## src/rtl/shift_unloader.sv

```systemverilog
// shift_unloader: parallel-in / serial-out frame unloader.
// Captures a flattened frame of SIZE words and emits it one word per
// accepted beat over a valid/ready handshake. Default order is word SIZE-1
// first, word 0 last (replays the arrival order of a shifted-in window).
// Build option: define SHIFT_UNLOADER_LSB_FIRST_EN to emit word 0 first and
// word SIZE-1 last instead; handshake and timing are unchanged.
module shift_unloader #(
    parameter int SIZE       = 5,
    parameter int DATA_WIDTH = 16
) (
    input  logic                       clock,
    input  logic                       reset,
    input  logic [SIZE*DATA_WIDTH-1:0] data_in,
    input  logic                       in_valid,
    output logic                       in_ready,
    output logic [DATA_WIDTH-1:0]      out_data,
    output logic                       out_valid,
    input  logic                       out_ready,
    output logic                       out_last
);

    localparam int FRAME_WIDTH = SIZE * DATA_WIDTH;
    localparam int CNT_WIDTH   = $clog2(SIZE + 1);

    localparam logic [0:0] ST_IDLE  = 1'b0;
    localparam logic [0:0] ST_SHIFT = 1'b1;

    localparam logic [CNT_WIDTH-1:0] CNT_FULL = CNT_WIDTH'(SIZE);
    localparam logic [CNT_WIDTH-1:0] CNT_ONE  = CNT_WIDTH'(1);
    localparam logic [CNT_WIDTH-1:0] CNT_TWO  = CNT_WIDTH'(2);
    localparam logic [CNT_WIDTH-1:0] CNT_ZERO = CNT_WIDTH'(0);

`ifdef SHIFT_UNLOADER_LSB_FIRST_EN
    // Word that leaves first: the least significant word of the buffer.
    function automatic logic [DATA_WIDTH-1:0] head_word(input logic [FRAME_WIDTH-1:0] f);
        return f[DATA_WIDTH-1:0];
    endfunction

    // Drop the emitted word so the next one moves to the head position.
    function automatic logic [FRAME_WIDTH-1:0] advance_frame(input logic [FRAME_WIDTH-1:0] f);
        return f >> DATA_WIDTH;
    endfunction
`else
    // Word that leaves first: the most significant word of the buffer.
    function automatic logic [DATA_WIDTH-1:0] head_word(input logic [FRAME_WIDTH-1:0] f);
        return f[FRAME_WIDTH-1 -: DATA_WIDTH];
    endfunction

    // Drop the emitted word so the next one moves to the head position.
    function automatic logic [FRAME_WIDTH-1:0] advance_frame(input logic [FRAME_WIDTH-1:0] f);
        return f << DATA_WIDTH;
    endfunction
`endif

    logic [0:0]            state_r,     state_s;
    logic [FRAME_WIDTH-1:0] frame_r,    frame_s;
    logic [CNT_WIDTH-1:0]  remaining_r, remaining_s;
    logic [DATA_WIDTH-1:0] out_data_r,  out_data_s;
    logic                  out_valid_r, out_valid_s;
    logic                  out_last_r,  out_last_s;
    logic                  in_ready_s;
    logic                  load_s;
    logic                  beat_s;

    // Upstream may load when idle, or on the final beat so frames abut.
    always_comb begin
        in_ready_s = 1'b0;
        case (state_r)
            ST_IDLE:  in_ready_s = 1'b1;
            ST_SHIFT: in_ready_s = out_last_r & out_ready;
            default:  in_ready_s = 1'b0;
        endcase
    end

    // Next-state logic: load a new frame, advance on a beat, or hold.
    always_comb begin
        state_s     = state_r;
        frame_s     = frame_r;
        remaining_s = remaining_r;
        out_data_s  = out_data_r;
        out_valid_s = out_valid_r;
        out_last_s  = out_last_r;
        load_s      = in_valid & in_ready_s;
        beat_s      = out_valid_r & out_ready;

        if (load_s) begin
            // First word is presented straight away; the buffer keeps the rest.
            state_s     = ST_SHIFT;
            frame_s     = advance_frame(data_in);
            remaining_s = CNT_FULL;
            out_data_s  = head_word(data_in);
            out_valid_s = 1'b1;
            out_last_s  = (CNT_FULL == CNT_ONE);
        end else if (beat_s && out_last_r) begin
            // Final word accepted with nothing queued behind it.
            state_s     = ST_IDLE;
            remaining_s = CNT_ZERO;
            out_valid_s = 1'b0;
            out_last_s  = 1'b0;
        end else if (beat_s) begin
            frame_s     = advance_frame(frame_r);
            remaining_s = remaining_r - CNT_ONE;
            out_data_s  = head_word(frame_r);
            out_valid_s = 1'b1;
            out_last_s  = (remaining_r == CNT_TWO);
        end else begin
            // No beat: everything held, which keeps out_data stable under backpressure.
            state_s     = state_r;
            frame_s     = frame_r;
            remaining_s = remaining_r;
        end
    end

    // State and output registers with synchronous active-low reset.
    always_ff @(posedge clock) begin
        if (!reset) begin
            state_r     <= ST_IDLE;
            frame_r     <= '0;
            remaining_r <= CNT_ZERO;
            out_data_r  <= '0;
            out_valid_r <= 1'b0;
            out_last_r  <= 1'b0;
        end else begin
            state_r     <= state_s;
            frame_r     <= frame_s;
            remaining_r <= remaining_s;
            out_data_r  <= out_data_s;
            out_valid_r <= out_valid_s;
            out_last_r  <= out_last_s;
        end
    end

    assign in_ready  = in_ready_s;
    assign out_data  = out_data_r;
    assign out_valid = out_valid_r;
    assign out_last  = out_last_r;

endmodule

```

## config.mk

```make
export PLATFORM = asap7
export DESIGN_NAME = shift_unloader
export DESIGN_NICKNAME = d
export VERILOG_FILES = /design/src/rtl/shift_unloader.sv
export SDC_FILE = /design/constraint.sdc
export NUM_CORES = 1
export LEC_CHECK = 0
export CAP_MARGIN = 30
export CELL_PAD_IN_SITES_DETAIL_PLACEMENT = 1
export CELL_PAD_IN_SITES_GLOBAL_PLACEMENT = 1
export CORE_MARGIN = 2
export CORE_UTILIZATION = 30
export CORNER = BC
export DETAILED_ROUTE_END_ITERATION = 8
export DONT_BUFFER_PORTS = 1
export PLACE_DENSITY_LB_ADDON = 0.1
export SETUP_SLACK_MARGIN = 30.0
export SYNTH_ARGS = -nofsm -noshare
export SYNTH_HDL_FRONTEND = slang
export SYNTH_SLANG_ARGS = --single-unit
```

## constraint.sdc

```tcl
# times in ps, capacitances in fF
create_clock -name clock -period 390 [get_ports clock]
set_input_delay 78 -clock clock [delete_from_list [all_inputs] [get_ports clock]]
set_output_delay 78 -clock clock [all_outputs]
set_load 2 [all_outputs]
```

==> key figures, run 1 <==
Run status
  – Result of the run: complete, but fails checks
  – Failing checks: slew limit

Setup path
  – Master of the slowest instance on the critical path: AOI22x1
  – CP Data Required Time: 429 ps
  – Endpoint kind of the worst setup timing path: register
  – Worst path bufs/invs: 0
  – Arrival time reported for the critical path endpoint: 359 ps
  – Crit path max fanout: 133
  – CP peak stage delay: 117 ps
  – Startpoint type of the worst setup path: input port
  – Classification of the worst setup path: input port to register
  – Cell chain of the critical path: AOI22x1, AO32x1
  – Largest delay share family, worst path: compound AO/OA/AOI/OAI gates

Synth
  – Dominant synthesized flop cell: DFFHQNx1
  – Cells after synthesis: 510
  – Mean post-synth cell area: 0.139 um^2
  – Fraction of the mapped netlist area in compound gates: 0.324
  – YS warnings: 1
  – Netlist cell types: 22
  – Combinational family with the most area after synthesis: compound AO/OA/AOI/OAI gates
  – Proportion of synthesized chip area in sequential cells: 0.354
  – Synthesized Nets: 594
  – Cell area after synthesis: 70.8 um^2
  – Adder-Cell Fraction of Synth Area: 0
  – XOR/XNOR share of the synthesized area: 0
  – Post-synthesis sequential element count: 86
  – Post-synthesis simple-gate area fraction: 0.207
  – Proportion of synthesized flip-flops having asynchronous set or reset: 0

Timing
  – Final setup violating endpoints: 0
  – Worst clock skew: 3.20 ps
  – Setup total negative slack: 0 ps
  – Setup repair after global routing missed its margin: false
  – Max_slew headroom: -0.268
  – Share of the clock period used by the worst path after layout: 0.820
  – Highest attainable clock frequency: 3130 MHz
  – Final hold viol count: 0
  – Final period demand of the worst path: 320 ps
  – Pins over their slew limit: 80
  – Worst-margin pin slew: 406 ps

Clocking
  – CTS resizes: 0
  – Number of buffers inserted by post-CTS setup repair: 0
  – Root buf cell: BUFx4
  – CTS tree: built
  – Clock transition at the registers of the reported paths: 23 ps
  – Number of levels the H-tree was split into: 3
  – CTS Buf Count: 9
  – Max Buffers Root-to-Sink: 2
  – Cts hold-fix bufs: 0
  – Clk sink count: 86
  – Clock latency on the worst-skew pair: 50 ps

Worst hold path
  – Worst min path class: input port to register

Placement
  – Buffers added on ports: 0
  – Number of placed cells counting well taps: 556
  – Weighted congestion at the end of routability-driven global placement: 0.515
  – Final HPWL DP: 1.24 mm

Final layout
  – Layout fillers: 1182
  – Area growth syn-to-layout: -0.535%
  – Antenna cells: 0
  – Multi-input gate area: 37.6 um^2
  – Final #Nets: 539
  – Total area of sequential cells: 25.1 um^2
  – Fin cells: 572
  – Fraction of layout instances using a drive strength above 1: 0.254

Routing
  – Post-route DRC violation count: 0
  – Routed length per instance: 3.41 um
  – Final antenna-violating net count: 0
  – Aggregate routed wire length: 1.95 mm
  – Vias after detailed routing: 4950
  – Number of detailed-routing iterations run before antenna repair: 4
  – Post-detailed-route via-to-cell ratio: 8.65
  – DRT iter0 DRCs: 156

Global route
  – Via count of the first global-routing pass: 4742
  – Largest net degree at the start of global routing: 134
  – Remaining global-route overflow: 0
  – First-pass GRT wire length: 2.86 mm
  – GRT Overall Usage: 0.0617

Power and ir drop
  – Power per Cell Area: 10700 mW/mm^2
  – Lkg Pwr: 38.2 nW
  – Maximum resistive drop on vdd: 2.31 mV

Die
  – Initial core utilization: 0.306
  – I/O pin count: 103
  – Area of the die: 375 um^2
  – Core box area: 231 um^2
  – Number of placement rows: 56
  – Horizontal die dimension: 19.4 um
  – Vertical extent of the die: 19.4 um

Flow run
  – Maximum Capacitance Violations: 0
==> metrics by stage <==
| step | power, mW | worst slack (ps) | cell area, um^2 | util | hold slack, ps |
|---|---|---|---|---|---|
| after CTS | 0.757 | 132 | 70.4 | 0.305 | 26.8 |
| after global placement | 0.513 | 128 | 68.4 | 0.296 | 48.7 |
| after detailed placement | 0.514 | 127 | 68.4 | 0.296 | 49.1 |
| final | 0.756 | 70.0 | 70.4 | 0.305 | 29.0 |
| after floorplan | 0.531 | 173 | 70.8 | - | 47.8 |
| after global routing | 0.775 | 122 | 70.4 | 0.305 | 26.1 |
==> logic make-up (layout without fill, tap and decap cells) <==
family / count (synthesis) / after routing
buffers and inverters: 110 / 60
and+or+nand+nor: 156 / 156
DFF: 86 / 86
AOI/OAI and AO/OA: 158 / 158
==> report_power, final <==
part	total, mW	internal [mW]	switching [mW]
clock network	0.252	0.124	0.128
registers	0.380	0.362	0.0175
logic	0.125	0.0646	0.0599
==> final timing paths <==
| check | startpoint | to | cells after the start | slack (ps) |
|---|---|---|---|---|
| worst max-delay path | in_valid | frame_r[17] | 2 | 70 |
| worst min register to register | state_r | state_r | 2 | 49 |
| worst min-delay path | data_in[12] | frame_r[28] | 1 | 29 |
| worst max register to register | out_last | out_data[11] | 5 | 148 |
==> cells in the final DEF (no fill, tap or decap), drive strengths merged, types with 4 or more instances in the layout <==
cell | netlist | final
AND4 | 67 | 67
AND3 | 65 | 65
BUF | 72 | 19
AO32 | 16 | 16
INV | 38 | 41
AND2 | 19 | 19
AO21 | 4 | 4
AOI221 | 64 | 64
DFFHQN | 86 | 86
OA21 | 69 | 69
==> Yosys cell counts, types with 2 or more instances <==
library cell,instances,area [um^2]
BUFx4f,2,0.233
AO21x1,4,0.350
OR3x1,2,0.175
OA211x2,2,0.233
AOI221x1,64,13.1
AND4x1,67,6.84
AND3x1,65,5.69
BUFx12f,2,0.525
BUFx6f,9,1.31
INVx1,37,1.62
BUFx3,3,0.262
NAND2x1,2,0.175
AO32x1,16,1.87
OA21x2,69,7.04
DFFHQNx1,86,25.1
BUFx2,56,4.08
AND2x2,19,1.66
==> area by class of cell <==
class | instances | share of cell area
multi-input cells | 314 | 0.534
flip-flops and latches | 86 | 0.356
well taps | 112 | 0.0464
clock buffers | 13 | 0.0259
inverters | 38 | 0.0244
repair buffers | 6 | 0.00911
clock inverters | 3 | 0.00352
==> per-layer routing <==
layer  wire length, um  track usage  share of wire
M7                   0            0              0
M6                   0            0              0
M5                 140       0.0307          0.072
M4                 188       0.0327          0.097
M3                 839        0.110           0.43
M2                 780        0.132           0.40
==> registers in the layout, summed over array words and instances, names as in the netlist <==
| signal | cells |
|---|---|
| state_r | 1 |
| out_last | 1 |
| remaining_r | 3 |
| out_valid | 1 |
| out_data | 16 |
| frame_r | 64 |
Note: power is estimated with default switching activity, not from simulation.
==> run 2, diff against run 1 <==
==> constraint.sdc (replaced) <==
# times in ps, capacitances in fF
create_clock -name clock -period 320 [get_ports clock]
set_input_delay 64 -clock clock [delete_from_list [all_inputs] [get_ports clock]]
set_output_delay 64 -clock clock [all_outputs]
set_load 2 [all_outputs]
==> key figures, run 2 (synthesis gave the netlist of run 1 again) <==
Global route
  – GRT Overall Usage: 0.0613 (was 0.0617)
  – First-pass GRT wire length: 2.83 mm (was 2.86 mm)
  – Largest net degree at the start of global routing: 134 (unchanged)
  – Remaining global-route overflow: 0 (unchanged)
  – Via count of the first global-routing pass: 4735 (was 4742)

Setup path
  – Endpoint kind of the worst setup timing path: output pin (was register)
  – Crit path max fanout: 40 (was 133)
  – Arrival time reported for the critical path endpoint: 212 ps (was 359 ps)
  – Launch instance of the worst register-to-register path: out_valid (was out_last)
  – Length in cells of the worst reg-to-reg path: 5 (unchanged)
  – Startpoint type of the worst setup path: register (was input port)
  – Endpoint of the worst register-to-register path: frame_r[48] (was out_data[11])
  – Register-to-Register Setup Slack: 98 ps (was 148 ps)
  – Classification of the worst setup path: register to output pin (was input port to register)
  – CP Data Required Time: 256 ps (was 429 ps)

Die
  – Vertical extent of the die: 19.4 um (unchanged)
  – Horizontal die dimension: 19.4 um (unchanged)
  – Area of the die: 375 um^2 (unchanged)
  – Number of placement rows: 56 (unchanged)
  – Core box area: 231 um^2 (unchanged)
  – I/O pin count: 103 (unchanged)
  – Initial core utilization: 0.306 (unchanged)

Final layout
  – Multi-input gate area: 37.6 um^2 (unchanged)
  – Post-route standard cell area excluding fillers: 70.2 um^2 (was 70.4 um^2)
  – Antenna cells: 0 (unchanged)
  – Largest Register: frame_r (unchanged)
  – Total area of sequential cells: 25.1 um^2 (unchanged)
  – Area growth syn-to-layout: -0.782% (was -0.535%)
  – Top library cells by usage in the layout, fill and taps aside: DFFHQNx1 (85), OA21x2 (69), AND4x1 (67) (unchanged)
  – Most frequent standard cell in the layout excluding fill and tap cells: DFFHQNx1 (unchanged)
  – Core utilization of the finished layout: 0.304 (was 0.305)
  – Flip-flop count of the largest register after layout: 64 (unchanged)
  – Layout fillers: 1178 (was 1182)
  – Fraction of layout instances using a drive strength above 1: 0.258 (was 0.254)
  – Final #Nets: 541 (was 539)

Timing
  – Worst clock skew: 3.10 ps (was 3.20 ps)
  – Final period demand of the worst path: 276 ps
  – Setup repair after global routing missed its margin: false (unchanged)
  – Worst-margin pin slew: 148 ps (was 406 ps)
  – Final setup violating endpoints: 0 (unchanged)
  – Final hold viol count: 0 (unchanged)
  – Share of the clock period used by the worst path after layout: 0.863
  – Pins over their slew limit: 0 (was 80)
  – Setup total negative slack: 0 ps (unchanged)
  – Max_slew headroom: 0.537 (was -0.268)
  – Highest attainable clock frequency: 3620 MHz
  – Post-route setup slack: 43.9 ps (was 70.0 ps)

Power and ir drop
  – Post-route total power: 0.875 mW (was 0.756 mW)
  – Maximum resistive drop on vdd: 2.61 mV (was 2.31 mV)
  – Power per Cell Area: 12400 mW/mm^2 (was 10700 mW/mm^2)
  – Lkg Pwr: 38.0 nW (was 38.2 nW)

Clocking
  – CTS Buf Count: 9 (unchanged)
  – Clock latency on the worst-skew pair: 50 ps (about the same)
  – Root buf cell: BUFx4 (unchanged)
  – CTS tree: built (unchanged)
  – Number of levels the H-tree was split into: 3 (unchanged)
  – Number of buffers inserted by post-CTS setup repair: 0 (unchanged)
  – Cts hold-fix bufs: 0 (unchanged)
  – CTS resizes: 0 (unchanged)
  – Clk sink count: 86 (unchanged)
  – Clock transition at the registers of the reported paths: 21 ps (was 23 ps)
  – Max Buffers Root-to-Sink: 2 (unchanged)

Placement
  – DP Worst Slack: 76.3 ps (was 127 ps)
  – Post-detailed-placement cell area: 68.5 um^2 (was 68.4 um^2)
  – Buffers added on ports: 0 (unchanged)
  – Weighted congestion at the end of routability-driven global placement: 0.533 (was 0.515)
  – Final HPWL DP: 1.27 mm (was 1.24 mm)

Worst hold path
  – Critical hold path startpoint: data_in[14] (was data_in[12])
  – Worst min path class: input port to register (unchanged)
  – Hold Path Sink: frame_r[30] (was frame_r[28])
  – Hold path cells: 1 (unchanged)

Routing
  – Routed length per instance: 3.36 um (was 3.41 um)
  – Post-detailed-route via-to-cell ratio: 8.39 (was 8.65)
  – Final antenna-violating net count: 0 (unchanged)
  – DRT iter0 DRCs: 149 (was 156)
  – Aggregate routed wire length: 1.93 mm (was 1.95 mm)
  – Vias after detailed routing: 4813 (was 4950)
  – Number of detailed-routing iterations run before antenna repair: 4 (unchanged)
  – Post-route DRC violation count: 0 (unchanged)

Run status
  – Result of the run: complete, no violations (was complete, but fails checks)

Flow run
  – Maximum Capacitance Violations: 0 (unchanged)
[run 2: cell count changes in the layout (fill, tap and decap cells not counted)]
cell    before  now
BUFx3        4    6
BUFx2        0    1
BUFx24       1    0
BUFx4f       2    3
INVx5        1    0
[run 2: layer usage]
metal  share of wire  vias to the layer above  wire, um  GRT usage
M1                 -                     1843         -          -
M2              0.39                     2731       752      0.127
M3              0.47                      184       906      0.118
M4             0.092                       55       177     0.0347
M5             0.047                        0        90     0.0211
M6                 0                        0         0          0
M7                 0                        -         0          0
[run 2: where the power goes]
part           switching, mW  internal [mW]
logic                 0.0732         0.0741
clock network          0.146          0.118
registers             0.0214          0.442
total                  0.241          0.634
[run 2: final cells by class]
class / count / area share
clock buffers: 14 / 0.0224
well taps: 112 / 0.0465
multi-input cells: 314 / 0.536
flip-flops and latches: 86 / 0.357
inverters: 38 / 0.0245
repair buffers: 8 / 0.0116
clock inverters: 2 / 0.00208
[run 2: worst max path at each step]
stage                         start          end  slack (ps)
after global routing       out_last     in_ready          37
after floorplan           out_ready     in_ready         131
after detailed placement  out_ready  frame_r[38]          76
final                      out_last     in_ready          44
after CTS                  out_last     in_ready          51
after global placement    out_ready  frame_r[42]          78
[run 2: through the flow]
stage          hold slack, ps  std cells
6_report                 15.7        574
3_3_place_gp             48.7        558
3_5_place_dp             49.4        558
2_1_floorplan            47.8        510
5_1_grt                  11.4        574
4_1_cts                  13.6        574
[run 2: critical path: stages (launching register included)]
cell	delay [ps]
DFFHQNx2	49
INVx4	12
AO21x2	45
BUFx6f	34
==> run 3, diff against run 2 <==
--- a/config.mk
+++ b/config.mk
@@ -14,6 +14,7 @@
 export DETAILED_ROUTE_END_ITERATION = 8
 export DONT_BUFFER_PORTS = 1
 export PLACE_DENSITY_LB_ADDON = 0.1
+export REMOVE_ABC_BUFFERS = 1
 export SETUP_SLACK_MARGIN = 30.0
 export SYNTH_ARGS = -nofsm -noshare
 export SYNTH_HDL_FRONTEND = slang
==> key figures, run 3 (synthesis gave the netlist of run 1 again) <==
Timing
  – Final hold viol count: 0 (unchanged)
  – Worst clock skew: 2.73 ps (was 3.10 ps)
  – Setup total negative slack: 0 ps (unchanged)
  – Max_slew headroom: 0.410 (was 0.537)
  – Setup repair after global routing missed its margin: false (unchanged)
  – Final period demand of the worst path: 226 ps (was 276 ps)
  – Post-route setup slack: 94.1 ps (was 43.9 ps)
  – Post-Route Hold Slack: 17.7 ps (was 15.7 ps)
  – Final setup violating endpoints: 0 (unchanged)
  – Pins over their slew limit: 0 (unchanged)
  – Worst-margin pin slew: 189 ps (was 148 ps)
  – Highest attainable clock frequency: 4430 MHz (was 3620 MHz)
  – Share of the clock period used by the worst path after layout: 0.706 (was 0.863)

Setup path
  – CP peak stage delay: 49 ps (about the same)
  – Worst path bufs/invs: 2 (unchanged)
  – Crit path max fanout: 75 (was 40)
  – Critical path launch point: out_last (unchanged)
  – Register-to-Register Setup Slack: 94 ps (was 98 ps)
  – CP Data Required Time: 360 ps (was 256 ps)
  – Cell chain of the critical path: INVx4, AO21x2, BUFx24, AO22x1, OA21x2 (was INVx4, AO21x2, BUFx6f)
  – Startpoint type of the worst setup path: register (unchanged)
  – Length in cells of the worst reg-to-reg path: 5 (unchanged)
  – Arrival time reported for the critical path endpoint: 266 ps (was 212 ps)
  – Master of the slowest instance on the critical path: DFFHQNx2 (unchanged)
  – Classification of the worst setup path: register to register (was register to output pin)
  – Launch instance of the worst register-to-register path: out_last (was out_valid)
  – Logic depth of the worst path, buffers included: 5 (was 3)
  – Endpoint kind of the worst setup timing path: register (was output pin)
  – Largest delay share family, worst path: compound AO/OA/AOI/OAI gates (was flip-flops)
  – Endpoint of the worst register-to-register path: remaining_r[2] (was frame_r[48])

Placement
  – Final HPWL DP: 1.03 mm (was 1.27 mm)
  – Buffers added on ports: 0 (unchanged)
  – Weighted congestion at the end of routability-driven global placement: 0.519 (was 0.533)
  – DP Worst Slack: 77.1 ps (was 76.3 ps)

Die
  – Vertical extent of the die: 19.4 um (unchanged)
  – Horizontal die dimension: 19.4 um (unchanged)
  – Core box area: 231 um^2 (unchanged)
  – Area of the die: 375 um^2 (unchanged)
  – Initial core utilization: 0.306 (unchanged)
  – I/O pin count: 103 (unchanged)
  – Number of placement rows: 56 (unchanged)

Power and ir drop
  – Maximum resistive drop on vdd: 2.26 mV (was 2.61 mV)
  – Internal portion of total power: 0.633 mW (was 0.634 mW)
  – Lkg Pwr: 39.0 nW (was 38.0 nW)
  – Sequential share of power: 0.535 (was 0.530)
  – Proportion of power drawn by the clock network: 0.293 (was 0.302)
  – Comb power frac: 0.172 (was 0.168)
  – Power per Cell Area: 12200 mW/mm^2 (was 12400 mW/mm^2)
  – Proportion of total power due to net switching: 0.265 (was 0.275)
  – Post-route total power: 0.862 mW (was 0.875 mW)
  – Psw: 0.229 mW (was 0.241 mW)

Clocking
  – CTS Buf Count: 9 (unchanged)
  – Clk sink count: 86 (unchanged)
  – Clock latency on the worst-skew pair: 47 ps (was 50 ps)
  – Number of buffers inserted by post-CTS setup repair: 0 (unchanged)
  – Number of levels the H-tree was split into: 3 (unchanged)
  – Root buf cell: BUFx4 (unchanged)
  – Cts hold-fix bufs: 0 (unchanged)
  – Max Buffers Root-to-Sink: 2 (unchanged)
  – Clock transition at the registers of the reported paths: 20 ps (was 21 ps)
  – CTS tree: built (unchanged)
  – CTS resizes: 0 (unchanged)

Final layout
  – Total area of sequential cells: 25.1 um^2 (unchanged)
  – Top library cells by usage in the layout, fill and taps aside: DFFHQNx1 (85), OA21x2 (69), AND4x1 (67) (unchanged)
  – Area growth syn-to-layout: -0.308% (was -0.782%)
  – Multi-input gate area: 37.6 um^2 (unchanged)
  – Largest Register: frame_r (unchanged)
  – Most frequent standard cell in the layout excluding fill and tap cells: DFFHQNx1 (unchanged)
  – Final #Nets: 541 (unchanged)
  – Layout fillers: 1157 (was 1178)
  – Flip-flop count of the largest register after layout: 64 (unchanged)
  – Antenna cells: 0 (unchanged)
  – Fraction of layout instances using a drive strength above 1: 0.253 (was 0.258)

Run status
  – Result of the run: complete, no violations (unchanged)

Worst hold path
  – Hold Path Sink: frame_r[21] (was frame_r[30])
  – Worst min path class: input port to register (unchanged)
  – Critical hold path startpoint: data_in[5] (was data_in[14])
  – Hold path cells: 1 (unchanged)

Routing
  – Routed length per instance: 3.15 um (was 3.36 um)
  – Post-route DRC violation count: 0 (unchanged)
  – Aggregate routed wire length: 1.80 mm (was 1.93 mm)
  – DRT iter0 DRCs: 104 (was 149)
  – Final antenna-violating net count: 0 (unchanged)
  – Detailed-routed wire length on M4: 155 um (was 177 um)
  – M3 wire length: 770 um (was 906 um)
  – Vias after detailed routing: 4925 (was 4813)
  – M2 Routed Length: 741 um (was 752 um)
  – Number of detailed-routing iterations run before antenna repair: 4 (unchanged)
  – Post-detailed-route via-to-cell ratio: 8.63 (was 8.39)

Global route
  – Largest net degree at the start of global routing: 134 (unchanged)
  – Remaining global-route overflow: 0 (unchanged)
  – Via count of the first global-routing pass: 4678 (was 4735)
  – First-pass GRT wire length: 2.68 mm (was 2.83 mm)
  – GRT Overall Usage: 0.0566 (was 0.0613)

Flow run
  – Maximum Capacitance Violations: 0 (unchanged)
-- run 3: stage by stage --
| step | cell area (um^2) | instances | utilization |
|---|---|---|---|
| 2_1_floorplan | 64.4 | 438 | - |
| 3_3_place_gp | 68.7 | 557 | 0.297 |
| 3_5_place_dp | 68.7 | 557 | 0.297 |
| 4_1_cts | 70.3 | 570 | 0.304 |
| 5_1_grt | 70.6 | 571 | 0.305 |
| 6_report | 70.6 | 571 | 0.305 |
-- run 3: per-layer routing --
layer | share of wire | global-route usage | vias up
M1 | - | - | 1840
M4 | 0.086 | 0.0241 | 69
M2 | 0.41 | 0.131 | 2788
M6 | 0 | 0 | 0
M7 | 0 | 0 | -
M5 | 0.072 | 0.0291 | 0
M3 | 0.43 | 0.0967 | 228
-- run 3: how the worst max path moves through the flow --
| stage | end | slack, ps |
|---|---|---|
| after floorplan | frame_r[16] | -300 |
| after global placement | out_data[7] | 77 |
| after detailed placement | out_data[5] | 77 |
| after CTS | frame_r[31] | 91 |
| after global routing | remaining_r[2] | 84 |
| final | remaining_r[2] | 94 |
-- run 3: power groups by stage --
stage	combinational (mW)	clock, mW	sequential (mW)
after floorplan	0.142	0	0.474
after global placement	0.146	0	0.476
after detailed placement	0.147	0	0.477
after CTS	0.148	0.260	0.462
after global routing	0.156	0.273	0.463
final	0.148	0.253	0.462
-- run 3: layout make-up --
class	count	area share
Multi-Input combinational cell	314	0.533
Sequential cell	86	0.356
Tap cell	112	0.0463
Inverter	38	0.0244
Clock buffer	12	0.0207
Timing Repair Buffer	8	0.0190
Clock inverter	1	0.00103
-- run 3: worst reg2reg max path, stage delays in order (launching register included) --
cell      delay, ps
DFFHQNx2         49
INVx4            12
AO21x2           41
BUFx24           34
AO22x1           65
OA21x2           16
